## config.mk

```make
export PLATFORM = asap7
export DESIGN_NAME = nms_frame_arbiter
export DESIGN_NICKNAME = d
export VERILOG_FILES = /design/src/rtl/nms_frame_arbiter_pkg.sv /design/src/rtl/nms_drain_monitor.sv /design/src/rtl/nms_frame_arbiter.sv
export SDC_FILE = /design/constraint.sdc
export NUM_CORES = 1
export LEC_CHECK = 0
export BUFFER_PORTS_ARGS = -buffer_cell BUFx2_ASAP7_75t_R
export CAP_MARGIN = 20
export CORE_MARGIN = 1.5
export CORE_UTILIZATION = 51
export CORNER = TC
export DETAILED_ROUTE_END_ITERATION = 7
export PLACE_DENSITY = 0.8
export SYNTH_ARGS = -nofsm -noshare
export SYNTH_HDL_FRONTEND = slang
export SYNTH_SLANG_ARGS = --single-unit
```

## constraint.sdc

```tcl
# times in ps, capacitances in fF
create_clock -name clk -period 380 [get_ports clk]
set_input_delay 76 -clock clk [delete_from_list [all_inputs] [get_ports clk]]
set_output_delay 76 -clock clk [all_outputs]
set_load 2 [all_outputs]
```

## src/rtl/nms_frame_arbiter_pkg.sv

```systemverilog
// Shared definitions for the NMS frame arbiter: FSM encoding and the
// packed {Dir, Mag} beat layout carried on the 16-bit stream.
package nms_frame_arbiter_pkg;

  localparam int BEAT_W  = 16;
  localparam int MAG_LSB = 0;
  localparam int MAG_MSB = 11;
  localparam int DIR_LSB = 12;
  localparam int DIR_MSB = 14;
  localparam int NUM_REQ = 2;

  typedef enum logic [1:0] {
    ST_IDLE  = 2'd0,
    ST_PASS  = 2'd1,
    ST_DRAIN = 2'd2
  } arb_state_t;

  typedef struct packed {
    logic [BEAT_W-1:0] data;
    logic              user;
    logic              last;
    logic              valid;
  } beat_t;

  function automatic beat_t mk_beat(input logic [BEAT_W-1:0] data, input logic user,
                                    input logic last, input logic valid);
    beat_t b;
    b.data  = data;
    b.user  = user;
    b.last  = last;
    b.valid = valid;
    return b;
  endfunction

endpackage

```

## src/rtl/nms_drain_monitor.sv

```systemverilog
// Watches the NMS stage output while the arbiter drains a frame: counts
// returned lines and flags a stalled pipeline after DRAIN_TIMEOUT idle cycles.
module nms_drain_monitor #(
  parameter int OUT_LINES     = 1079,
  parameter int DRAIN_TIMEOUT = 4096
) (
  input  logic clk,
  input  logic rst_n,
  input  logic clear,
  input  logic active,
  input  logic mon_tvalid,
  input  logic mon_tready,
  input  logic mon_tlast,
  output logic done,
  output logic timeout
);

  localparam int LW = $clog2(OUT_LINES + 1);
  localparam int TW = $clog2(DRAIN_TIMEOUT + 1);

  logic [LW-1:0] line_cnt;
  logic [TW-1:0] idle_cnt;
  logic          hs, eol;

  assign hs  = mon_tvalid & mon_tready;
  assign eol = hs & mon_tlast;

  // Terminal conditions are decoded one count early so the FSM leaves
  // DRAIN exactly on the cycle the limit is reached.
  assign done    = active & eol & (line_cnt == LW'(OUT_LINES - 1));
  assign timeout = active & ~hs & (idle_cnt == TW'(DRAIN_TIMEOUT - 1));

  always_ff @(posedge clk or negedge rst_n) begin
    if (!rst_n) begin
      line_cnt <= '0;
      idle_cnt <= '0;
    end else if (clear) begin
      line_cnt <= '0;
      idle_cnt <= '0;
    end else if (active) begin
      if (eol && line_cnt != LW'(OUT_LINES))
        line_cnt <= line_cnt + LW'(1);
      if (hs)
        idle_cnt <= '0;
      else if (idle_cnt != TW'(DRAIN_TIMEOUT))
        idle_cnt <= idle_cnt + TW'(1);
    end
  end

endmodule

```

## src/rtl/nms_frame_arbiter.sv

```systemverilog
// Two-requester frame arbiter in front of the NMS stage: grants whole frames
// round-robin on SOF, forwards with zero latency, then waits for the stage to drain.
module nms_frame_arbiter
  import nms_frame_arbiter_pkg::*;
#(
  parameter int IMG_WIDTH     = 1920,
  parameter int IMG_HEIGHT    = 1080,
  parameter int OUT_LINES     = IMG_HEIGHT - 1,
  parameter int DRAIN_TIMEOUT = 4096
) (
  input  logic              clk,
  input  logic              rst_n,
  input  logic [BEAT_W-1:0] s0_tdata,
  input  logic              s0_tvalid,
  input  logic              s0_tuser,
  input  logic              s0_tlast,
  output logic              s0_tready,
  input  logic [BEAT_W-1:0] s1_tdata,
  input  logic              s1_tvalid,
  input  logic              s1_tuser,
  input  logic              s1_tlast,
  output logic              s1_tready,
  output logic [BEAT_W-1:0] m_tdata,
  output logic              m_tvalid,
  output logic              m_tuser,
  output logic              m_tlast,
  input  logic              m_tready,
  input  logic              mon_tvalid,
  input  logic              mon_tready,
  input  logic              mon_tlast,
  output logic              grant_id,
  output logic              busy,
  output logic              frame_done,
  output logic              err_sof,
  output logic              err_timeout,
  input  logic              err_clr
);

  localparam int LCW = $clog2(IMG_HEIGHT + 1);

  if (IMG_WIDTH < 1 || IMG_HEIGHT < 1 || OUT_LINES < 1 || DRAIN_TIMEOUT < 1) begin : g_bad_params
    $error("nms_frame_arbiter: all geometry parameters must be positive");
  end

  arb_state_t   state;
  logic         last_grant;
  logic         first_beat;
  logic [LCW-1:0] line_cnt, line_nxt;

  beat_t [NUM_REQ-1:0] req_beat;
  beat_t               sel;
  logic  [NUM_REQ-1:0] req;
  logic                grant_nxt, in_idle, in_pass, acc, restart, frame_end;
  logic                drain_clr, drain_done, drain_to;

  assign req_beat[0] = mk_beat(s0_tdata, s0_tuser, s0_tlast, s0_tvalid);
  assign req_beat[1] = mk_beat(s1_tdata, s1_tuser, s1_tlast, s1_tvalid);

  for (genvar r = 0; r < NUM_REQ; r++) begin : g_req
    assign req[r] = req_beat[r].valid & req_beat[r].user;
  end

  assign in_idle   = (state == ST_IDLE);
  assign in_pass   = (state == ST_PASS);
  assign grant_nxt = (req[0] & req[1]) ? ~last_grant : req[1];
  assign sel       = req_beat[grant_id];

  assign m_tvalid = in_pass & sel.valid;
  assign m_tdata  = in_pass ? sel.data : '0;
  assign m_tuser  = in_pass & sel.user;
  assign m_tlast  = in_pass & sel.last;

  // IDLE sinks stray non-SOF beats so a requester that joined mid-frame
  // cannot block the port; rst_n gates ready so nothing is consumed in reset.
  assign s0_tready = rst_n & ((in_idle & ~s0_tuser) | (in_pass & ~grant_id & m_tready));
  assign s1_tready = rst_n & ((in_idle & ~s1_tuser) | (in_pass &  grant_id & m_tready));

  assign acc     = m_tvalid & m_tready;
  assign restart = acc & m_tuser & ~first_beat;

  // A mid-frame SOF restarts the line count; its own EOL counts as line 1.
  always_comb begin
    line_nxt = restart ? '0 : line_cnt;
    if (acc && m_tlast && line_nxt != LCW'(IMG_HEIGHT))
      line_nxt = line_nxt + LCW'(1);
  end

  assign frame_end = acc & m_tlast & (line_nxt == LCW'(IMG_HEIGHT));
  assign drain_clr = in_idle & (|req);
  assign busy      = ~in_idle;

  nms_drain_monitor #(
    .OUT_LINES    (OUT_LINES),
    .DRAIN_TIMEOUT(DRAIN_TIMEOUT)
  ) u_drain (
    .clk       (clk),
    .rst_n     (rst_n),
    .clear     (drain_clr),
    .active    (state == ST_DRAIN),
    .mon_tvalid(mon_tvalid),
    .mon_tready(mon_tready),
    .mon_tlast (mon_tlast),
    .done      (drain_done),
    .timeout   (drain_to)
  );

  always_ff @(posedge clk or negedge rst_n) begin
    if (!rst_n) begin
      state       <= ST_IDLE;
      last_grant  <= 1'b1;
      grant_id    <= 1'b0;
      first_beat  <= 1'b0;
      line_cnt    <= '0;
      frame_done  <= 1'b0;
      err_sof     <= 1'b0;
      err_timeout <= 1'b0;
    end else begin
      frame_done  <= 1'b0;
      err_sof     <= restart  | (err_sof & ~err_clr);
      err_timeout <= drain_to | (err_timeout & ~err_clr);
      case (state)
        ST_IDLE: if (|req) begin
          state      <= ST_PASS;
          grant_id   <= grant_nxt;
          line_cnt   <= '0;
          first_beat <= 1'b1;
        end
        ST_PASS: if (acc) begin
          first_beat <= 1'b0;
          line_cnt   <= line_nxt;
          if (frame_end) state <= ST_DRAIN;
        end
        ST_DRAIN: if (drain_done || drain_to) begin
          state      <= ST_IDLE;
          frame_done <= 1'b1;
          last_grant <= grant_id;
        end
        default: state <= ST_IDLE;
      endcase
    end
  end

endmodule
```

; Yosys cells after proc, flatten, opt, wreduce, memory -nomap -nowiden
; Index checks and enable logic that the tools add are counted.
[op_classes]
eq_ne = 12
reduce_logical = 16
mux = 26
n_addsub = 3
bitwise_logic = 40
order_cmp = 1
[op_table]
columns = cell, n
row1 = 2-to-1 mux 11 bit, 7
row2 = 2-to-1 mux 13 bit, 4
row3 = 2-to-1 mux 19 bit, 2
row4 = bitwise AND 1 bit, 28
row5 = "adder 11 x 1 -> 11 bit, second input constant", 2
row6 = "== test 11 bit, second input constant", 2
row7 = "inequality test 11 bit, second input constant", 2
row8 = one-hot mux 11 bit (2 select lines), 1
row9 = 2-to-1 mux 16 bit, 1
row10 = "adder 13 x 1 -> 13 bit, second input constant", 1
row11 = "== test 13 x 12 -> 1 bit, second input constant", 1
row12 = "inequality test 13 bit, second input constant", 1
row13 = 2-to-1 mux 2 bit, 4
row14 = NOT 1 bit, 8
row15 = AND reduction 2 bit, 4
row16 = "inequality test 2 x 1 -> 1 bit, second input constant", 3
row17 = one-hot mux 2 bit (3 select lines), 1
row18 = nonzero test 2 bit, 3
row19 = 2-to-1 mux 1 bit, 5
row20 = bitwise OR 1 bit, 4
row21 = AND reduction 4 bit, 1
row22 = logical AND 1 bit, 3
row23 = AND reduction 3 bit, 1
row24 = nonzero test 3 bit, 1
row25 = other kinds (8), 8
[word_totals]
elab_cells = 108
register_bits = 43
in_bits = 45
output_inout_bits = 26

; Logic depth before layout (Yosys ltp)
; Gate-level depths: netlist of the first run.
[logic_depth]
ltp_word = 15
mapped_depth = 9
depth_no_buf = 8

; By module
; A second synthesis of the first run with hierarchy kept.
[unflattened]
hier_cells = 380
area_unflattened_um2 = 48.464
[modules_own_cells]
columns = module, cells_per_inst, area_each_um2, instances, seq_area_each_um2
row1 = nms_frame_arbiter, 221, 26.404, 1, 7.203
row2 = nms_drain_monitor, 159, 22.060, 1, 9.098

; Least setup slack after synthesis of the first run
; No wires, ideal clock.
[synth_path]
path_type = register -> register
from = register line_cnt[1]
to = register state[1]
setup_ps = 27.2
setup_slack_ps = -4.9
arrival_time_ps = 357.7
path_stages_with_launch = 9
path_buffers = 0
synth_period_minus_slack_ps = 384.9
required_time_ps = 352.8
path_cell_list = DFFASRHQNx1 > OR3x1 > OR2x2 > OR5x1 > OR5x1 > XNOR2x1 > OR4x1 > OR4x1 > OAI21x1
[synth_between]
elab_chain_cells = 8
elab_cells_between_ends = 9
cone_classes = add/sub (1) / eq/ne (3) / mux (2) / bitwise (1) / reduce/logical (2)
[synth_rtl]
columns = element, line_no
row1 = start: declaration, nms_frame_arbiter.sv:48  ; logic [LCW-1:0] line_cnt, line_nxt;
row2 = start signal: assignment, nms_frame_arbiter.sv:130  ; line_cnt <= line_nxt;
row3 = 2-to-1 mux 11 bit (*), nms_frame_arbiter.sv:83  ; line_nxt = restart ? '0 : line_cnt;
row4 = "parallel branches: the longest is 2 deep, another holds adder 11 x 1 -> 11 bit", --
row5 = 2-to-1 mux 11 bit (*), nms_frame_arbiter.sv:84  ; if (acc && m_tlast && line_nxt != LCW'(IMG_HEIGHT))
row6 = == test 11 bit (*), nms_frame_arbiter.sv:88  ; assign frame_end = acc & m_tlast & (line_nxt == LCW'(IMG_HEIGHT));
row7 = bitwise AND 1 bit (*), nms_frame_arbiter.sv:88
row8 = inequality test 2 x 1 -> 1 bit (no source line) (*), --
row9 = AND reduction 4 bit (no source line) (*), --
row10 = end signal: assignment, nms_frame_arbiter.sv:109  ; state <= ST_IDLE;
row11 = end signal: assignment, nms_frame_arbiter.sv:123  ; state <= ST_PASS;
row12 = end signal: assignment, nms_frame_arbiter.sv:131  ; if (frame_end) state <= ST_DRAIN;
row13 = end: declaration, nms_frame_arbiter.sv:45  ; arb_state_t state;
; Every way passes the cells marked *.
; A chain may end at the register's enable or synchronous reset.

; Final worst setup path of the first run
[layout_path]
from = register u_drain.idle_cnt[3]
to = register last_grant
[layout_between]
elab_chain_cells = 4
[layout_rtl]
columns = element, line_no
row1 = start: declaration, nms_drain_monitor.sv:22  ; logic [TW-1:0] idle_cnt;
row2 = start signal: assignment, nms_drain_monitor.sv:46  ; idle_cnt <= idle_cnt + TW'(1);
row3 = == test 13 x 12 -> 1 bit, nms_drain_monitor.sv:31  ; assign timeout = active & ~hs & (idle_cnt == TW'(DRAIN_TIMEOUT - 1));
row4 = bitwise AND 1 bit, nms_drain_monitor.sv:31
row5 = logical OR 1 bit, nms_frame_arbiter.sv:133  ; ST_DRAIN: if (drain_done || drain_to) begin
row6 = AND reduction 2 bit (no source line), --
row7 = end signal: assignment, nms_frame_arbiter.sv:136  ; last_grant <= grant_id;
row8 = end: declaration, nms_frame_arbiter.sv:46  ; logic last_grant;
; No other way between the ends.

==> flow_summary.yaml, run 1 <==
drt:
  wl_per_cell_um: 1.75
  detail_route.drc_violations: 0
  firstDrtPassIters: 4
  final_antenna_net_count: 0
  drt-total-wl_um: 964
  drt_iter0_markers: 112
  dr_vias_cell: 6.70
  vias: 3698
global_route:
  first_global_vias: 3421
  grt_max_degree: 42
  first_pass_grt_wire_length_um: 1570
  grt_overflow: 0
  grt_use_total: 0.0770
floorplan:
  start_util: 0.518
  design.core.area_um2: 85.3
  fp.dieH_um: 12.3
  die_area_um2: 151
  die-width_um: 12.3
  placementRows: 34
  io-pin-count: 71
logic_synthesis:
  yosysWarningCount: 1
  syn_area_um2: 44.2
  netlist-cell-type-count: 27
  synthCells: 344
  postSynthAreaPerCell_um2: 0.128
  yosys_register_bits: 43
  synth.yosys.seq_area_share: 0.369
placed_design:
  numPlacedInstances: 542
  hpwl_um: 766
  port_buffers: 70
  finalWeightedCongestion: 0.558
worst_setup_path:
  worst-endpoint-required_ps: 418
  critPathCaptureType: "flip-flop"
  worstSetupStartpointType: "flip-flop"
  worst-path-max-fanout: 6
  cp_data_arrival_time_ps: 410
  critical_path_class: "flip-flop to flip-flop"
timing:
  hold_viol: 0
  fin_skew_ps: 5.25
  drv_slew: 0
  final.min_clock_period_ps: 372
  slew-limit-headroom: 0.597
  maximum_achievable_frequency_mhz: 2690
  tightestPinTransition_ps: 129
  final.period_utilization: 0.979
  timing.final.setup_violations: 0
cells_and_area:
  design.final.nets: 529
  finalNonFillerCells: 552
  multiInputGateArea_um2: 25.4
  area.sequential_um2: 16.3
  layout-area-overhead-vs-synth_pct: 26.6
  n_fill_cell: 464
  drive_above_1_share: 0.430
  insertedDiodeCount: 0
clocking:
  clockRootBuffer: "BUFx2"
  ctsHtreeMaxLevel: 2
  clock-sinks: 43
  worstSkewPairLatency_ps: 55
  cts-buffers-inserted: 5
  postCtsHoldBufs: 0
  clk_transition_reported_paths_ps: 37
  tritoncts: "built"
  max-clock-path-buffers: 2
power_and_ir_drop:
  p_total_uw: 615
  total_leakage_power_nw: 44.9
  power.density_nw_per_um2: 11000
  worst_ir_drop_vdd_mv: 3.77
run_status:
  outcome: "completed"
worst_hold_path:
  worst_hold_path_type: "input port to asynchronous set/reset pin"
flow_run:
  max_cap_viol_count: 0
[critical path: stages, from the launching register on]
cell and delay (ps):
DFFASRHQNx1 70, OR4x1 46, OR4x1 52, OR3x1 43, OR2x2 36, OR5x1 50
AOI21x1 28, OA21x2 30
[metrics by stage]
step / util / hold slack (ps) / setup TNS (ps) / setup slack (ps) / instance area (µm²)
2_1_floorplan: - / 49.3 / 0 / 0.573 / 46.0
3_3_place_gp: 0.644 / 60.0 / 0 / 4.09 / 54.9
3_5_place_dp: 0.644 / 61.1 / -1.36 / -1.36 / 54.9
4_1_cts: 0.652 / 8.37 / 0 / 0.322 / 55.6
5_1_grt: 0.656 / 5.89 / -0.216 / -0.216 / 56.0
6_report: 0.656 / 9.25 / 0 / 7.97 / 56.0
[synthesized netlist by cell type, drive strengths merged]
| cell | instances | share of area |
|---|---|---|
| AO32 | 2 | 0.0053 |
| NOR2 | 9 | 0.018 |
| AO21 | 39 | 0.077 |
| OR2 | 9 | 0.018 |
| XNOR2 | 9 | 0.033 |
| XOR2 | 2 | 0.0073 |
| NOR3 | 1 | 0.0036 |
| INV | 30 | 0.030 |
| OR5 | 6 | 0.016 |
| AO22 | 2 | 0.0059 |
| DFFASRHQN | 43 | 0.37 |
| AND5 | 4 | 0.011 |
| OA21 | 17 | 0.039 |
| OA211 | 2 | 0.0053 |
| OR4 | 11 | 0.025 |
| TIEHI | 1 | 0.00099 |
| OAI21 | 16 | 0.042 |
| AOI21 | 8 | 0.021 |
| BUF | 15 | 0.027 |
| AND2 | 56 | 0.11 |
| OR3 | 17 | 0.034 |
| AND4 | 10 | 0.023 |
| AND3 | 13 | 0.026 |
| OAI22 | 7 | 0.023 |
| NAND2 | 15 | 0.030 |
[logic make-up (layout without fill, tap and decap cells)]
family	Yosys count	after routing	synth area share
and+or+nand+nor	151	151	0.314
AOI/OAI and AO/OA	93	93	0.219
buffers and inverters	45	143	0.0564
DFF	43	43	0.369
xor gates and xnor gates	11	11	0.0403
other	1	43	0.000990
[final timing paths]
| path | cells past startpoint | startpoint | slack (ps) | end |
|---|---|---|---|---|
| worst max-delay path | 7 | u_drain.idle_cnt[3]$_DFFE_PN0P_ | 8 | last_grant$_DFFE_PN1P_ |
| worst min-delay path | 1 | rst_n | 9 | grant_id$_DFFE_PN0P_ |
| worst max register to register | 7 | u_drain.idle_cnt[3]$_DFFE_PN0P_ | 8 | last_grant$_DFFE_PN1P_ |
| worst min register to register | 1 | first_beat$_DFFE_PN0P_ | 59 | first_beat$_DFFE_PN0P_ |
| max in group asynchronous | 2 | rst_n | 279 | u_drain.line_cnt[0]$_DFFE_PN0P_ |
| min in group clk | 3 | err_clr | 42 | err_timeout$_DFF_PN0_ |
[report_power, final]
group	internal (mW)	leakage, nW	switching [mW]
sequential	0.133	6.44	0.0267
combinational	0.198	37.6	0.182
clock	0.0333	0.887	0.0418
total	0.364	44.9	0.251
[final cells by class]
| cell class | count | share of cell area |
|---|---|---|
| sequential | 43 | 0.291 |
| timing repair buffer | 106 | 0.149 |
| multi-input combinational | 255 | 0.454 |
| inverter | 30 | 0.0237 |
| tie | 43 | 0.0336 |
| tap | 68 | 0.0354 |
| clock buffer | 7 | 0.0133 |
[timing repair]
action / CTS / global route
setup endpoints to repair: 0 / 5
setup buffers: 0 / 3
resized for setup: 0 / 2
[layout by cell type, fill, tap and decap left out, types with 15 or more instances in the layout]
cell type    instances
OA21x2              17
AND2x2              55
TIEHIx1             43
OAI21x1             16
BUFx2               75
OR3x1               17
INVx1               29
DFFASRHQNx1         43
NAND2x1             15
BUFx3               35
AO21x1              39
[per-layer routing]
metal,up-vias,global-route usage,wire length [µm]
M1,1430,-,-
M2,1933,0.166,324
M3,275,0.163,477
M4,60,0.0193,100
M5,0,0.0253,62
M6,0,0,0
M7,-,0,0
[registers in the layout, summed over array words and instances, names as in the netlist]
name and cells:
u_drain.idle_cnt 13, line_cnt 11, u_drain.line_cnt 11, state 2, err_sof 1, err_timeout 1, first_beat 1, frame_done 1
grant_id 1, last_grant 1
Power figures use the tool's default switching activity.
==> run 2: changes to the inputs <==
--- a/config.mk
+++ b/config.mk
@@ -5,13 +5,14 @@
 export SDC_FILE = /design/constraint.sdc
 export NUM_CORES = 1
 export LEC_CHECK = 0
+export ABC_AREA = 1
 export BUFFER_PORTS_ARGS = -buffer_cell BUFx2_ASAP7_75t_R
 export CAP_MARGIN = 20
 export CORE_MARGIN = 1.5
 export CORE_UTILIZATION = 51
 export CORNER = TC
 export DETAILED_ROUTE_END_ITERATION = 7
-export PLACE_DENSITY = 0.8
+export PLACE_DENSITY = 0.79
 export SYNTH_ARGS = -nofsm -noshare
 export SYNTH_HDL_FRONTEND = slang
 export SYNTH_SLANG_ARGS = --single-unit
==> run 2 against run 1 <==
- the run now ends with setup timing unresolved
- setup slack worse by 23 ps
- area after synthesis grew 8.1%
- worst hold slack better by 9.7 ps
- die area is 6.1% higher
- clock-buffer cell count unchanged
- largest cell class unchanged
==> flow_summary.yaml, run 2 <==
timing:
  maximum_achievable_frequency_mhz: 2530
  final.hold.worst_slack_ps: 19.0
  drv_slew: 0
  slew-limit-headroom: 0.721
  final.min_clock_period_ps: 395
  totalNegativeSetupSlack_ps: -33.3
  setup_ws_ps: -15.2
  timing.final.setup_violations: 3
  tightestPinTransition_ps: 89.2
  fin_skew_ps: 7.26
  final.period_utilization: 1.04
  hold_viol: 0
  setup_repair_after_global_routing_missed_its_margin: "true"
placed_design:
  port_buffers: 70
  placedInstanceArea_um2: 61.2
  place_ws_ps: -16.6
  hpwl_um: 906
  finalWeightedCongestion: 0.567
drt:
  drt-total-wl_um: 1130
  vias: 4106
  drt_iter0_markers: 64
  final_antenna_net_count: 0
  firstDrtPassIters: 4
  dr_vias_cell: 6.51
  wl_per_cell_um: 1.79
  detail_route.drc_violations: 0
clocking:
  worstSkewPairLatency_ps: 57
  clk_transition_reported_paths_ps: 43
  postCtsHoldBufs: 0
  cts-buffers-inserted: 5
  ctsHtreeMaxLevel: 2
  max-clock-path-buffers: 2
  clockRootBuffer: "BUFx2"
  tritoncts: "built"
  clock-sinks: 43
worst_setup_path:
  worst_path_largest_cell_delay_ps: 73
  critical-path-top-delay-family: "simple AND/OR/NAND/NOR gates"
  r2r_slack_ps: -15
  critical_path_class: "flip-flop to flip-flop"
  worst-path-max-fanout: 7
  crit_path_frequent_cell: "OAI21x1"
  regToRegStartpoint: "grant_id$_DFFE_PN0P_"
  cp_data_arrival_time_ps: 436
  critPathSlowestCell: "DFFASRHQNx1"
  worst-endpoint-required_ps: 420
  rr_worst_depth: 15
  cp_num_buf_inv: 4
  worstSetupStartpointType: "flip-flop"
  critPathCaptureType: "flip-flop"
  r2r-end: "state[1]$_DFFE_PN0P_"
  worstPathCellList: "BUFx6f, AND2x4, OAI21x1, NOR2x1, BUFx6f, AOI21x1, INVx1, NOR2x1, AOI21x1, NAND3x1, NAND2x2, BUFx3, NOR3x1, OAI21x1, OAI21x1"
logic_synthesis:
  yosys_register_bits: 43
  ys_async_sr_fraction: 1.00
  synth-compound-area-share: 0.237
  syn_area_um2: 47.8
  area_share_of_xor_xnor_cells_in_the_synthesized_design: 0.0134
  synthCells: 375
  post_synth_and_or_nand_nor_area_fraction: 0.327
  synth.yosys.seq_area_share: 0.341
  yosysWarningCount: 1
  postSynthAreaPerCell_um2: 0.127
  netlist-cell-type-count: 33
  synth-main-ff-cell: "DFFASRHQNx1"
  ys_top_cells_by_count: "65 x INVx1, 44 x NOR2x1, 43 x DFFASRHQNx1, 37 x NAND2x1, 20 x OAI21x1"
  synth_comb_area_leader: "simple AND/OR/NAND/NOR gates"
  post-synth-top-area-fraction: 0.341
  synth_largest_area_cell: "DFFASRHQNx1"
  yosysMostFrequentCell: "INVx1"
  synth-adder-area-share: 0
  area_contributors_post_synth: "DFFASRHQNx1 34%, NOR2x1 8.1%, NAND2x1 6.8%"
floorplan:
  fp.dieH_um: 12.7
  die_area_um2: 161
  io-pin-count: 71
  start_util: 0.526
  design.core.area_um2: 90.8
  die-width_um: 12.7
  placementRows: 35
power_and_ir_drop:
  power.density_nw_per_um2: 6870
  p_total_uw: 439
  worst_ir_drop_vdd_mv: 3.53
  total_leakage_power_nw: 53.0
global_route:
  grt_max_degree: 30
  grt_use_total: 0.0843
  grt_overflow: 0
  first_pass_grt_wire_length_um: 1810
  first_global_vias: 3782
cells_and_area:
  mostFrequentLayoutCells: "75 x BUFx2, 66 x BUFx3, 65 x INVx1, 44 x NOR2x1"
  drive_above_1_share: 0.357
  layout-area-overhead-vs-synth_pct: 33.8
  largest_register_ffs: 13
  layout_commonest_cell: "BUFx2"
  insertedDiodeCount: 0
  top_register: "u_drain.idle_cnt"
  biggestRegsByFlops: "u_drain.idle_cnt x13, line_cnt x11, u_drain.line_cnt x11"
  design.final.nets: 605
  final_area_um2: 63.9
flow_run:
  max_cap_viol_count: 0
worst_hold_path:
  worst_hold_path_type: "input port to asynchronous set/reset pin"
run_status:
  failed_checks: "setup timing"
  outcome: "finished, violations left"
==> run 2: layout make-up <==
type	instances	area, µm²
tie	43	1.88
clock inverter	1	0.0729
multi-input combinational	256	27.9
sequential	43	16.3
fill	446	26.9
clock buffer	7	0.744
timing repair buffer	142	11.7
inverter	69	3.22
tap	70	2.04
==> run 2: how the worst max path moves through the flow <==
stage / from / to / slack, ps / depth (start not counted)
3_3_place_gp: s1_tvalid / state[1]$_DFFE_PN0P_ / -8 / 16
6_report: grant_id$_DFFE_PN0P_ / state[1]$_DFFE_PN0P_ / -15 / 15
5_1_grt: state[1]$_DFFE_PN0P_ / state[1]$_DFFE_PN0P_ / -25 / 15
3_5_place_dp: grant_id$_DFFE_PN0P_ / state[1]$_DFFE_PN0P_ / -17 / 15
2_1_floorplan: state[0]$_DFFE_PN0P_ / state[0]$_DFFE_PN0P_ / -41 / 13
4_1_cts: state[1]$_DFFE_PN0P_ / state[1]$_DFFE_PN0P_ / -6 / 15
==> run 2: per-stage QoR <==
step / instances / utilization
2_1_floorplan: 417 / -
4_1_cts: 621 / 0.692
6_report: 631 / 0.704
3_5_place_dp: 606 / 0.673
5_1_grt: 631 / 0.704
3_3_place_gp: 606 / 0.673
==> run 2: cells by family after synthesis <==
group	Yosys count
simple gates	154
compound gates	98
buf+inv	75
flops	43
xor+xnor	4
other cells	1
==> run 2: layer usage <==
layer / vias up / routed length (µm) / GRT usage
M4: 51 / 102 / 0.0171
M6: 0 / 0 / 0
M5: 0 / 48 / 0.0246
M2: 2196 / 396 / 0.186
M7: - / 0 / 0
M1: 1582 / - / -
M3: 277 / 582 / 0.180
==> run 2: where the power goes <==
part / internal, mW / total, mW / switching (mW)
sequential: 0.0967 / 0.107 / 0.0105
clock: 0.0343 / 0.0795 / 0.0452
combinational: 0.116 / 0.253 / 0.136
total: 0.247 / 0.439 / 0.192
==> run 2: repair_timing <==
| action | in CTS | in global routing |
|---|---|---|
| setup endpoints to repair | 6 | 7 |
| setup buffers | 7 | 10 |
| gates cloned | 0 | 0 |
| pin swaps | 10 | 11 |
| resized for setup | 3 | 3 |
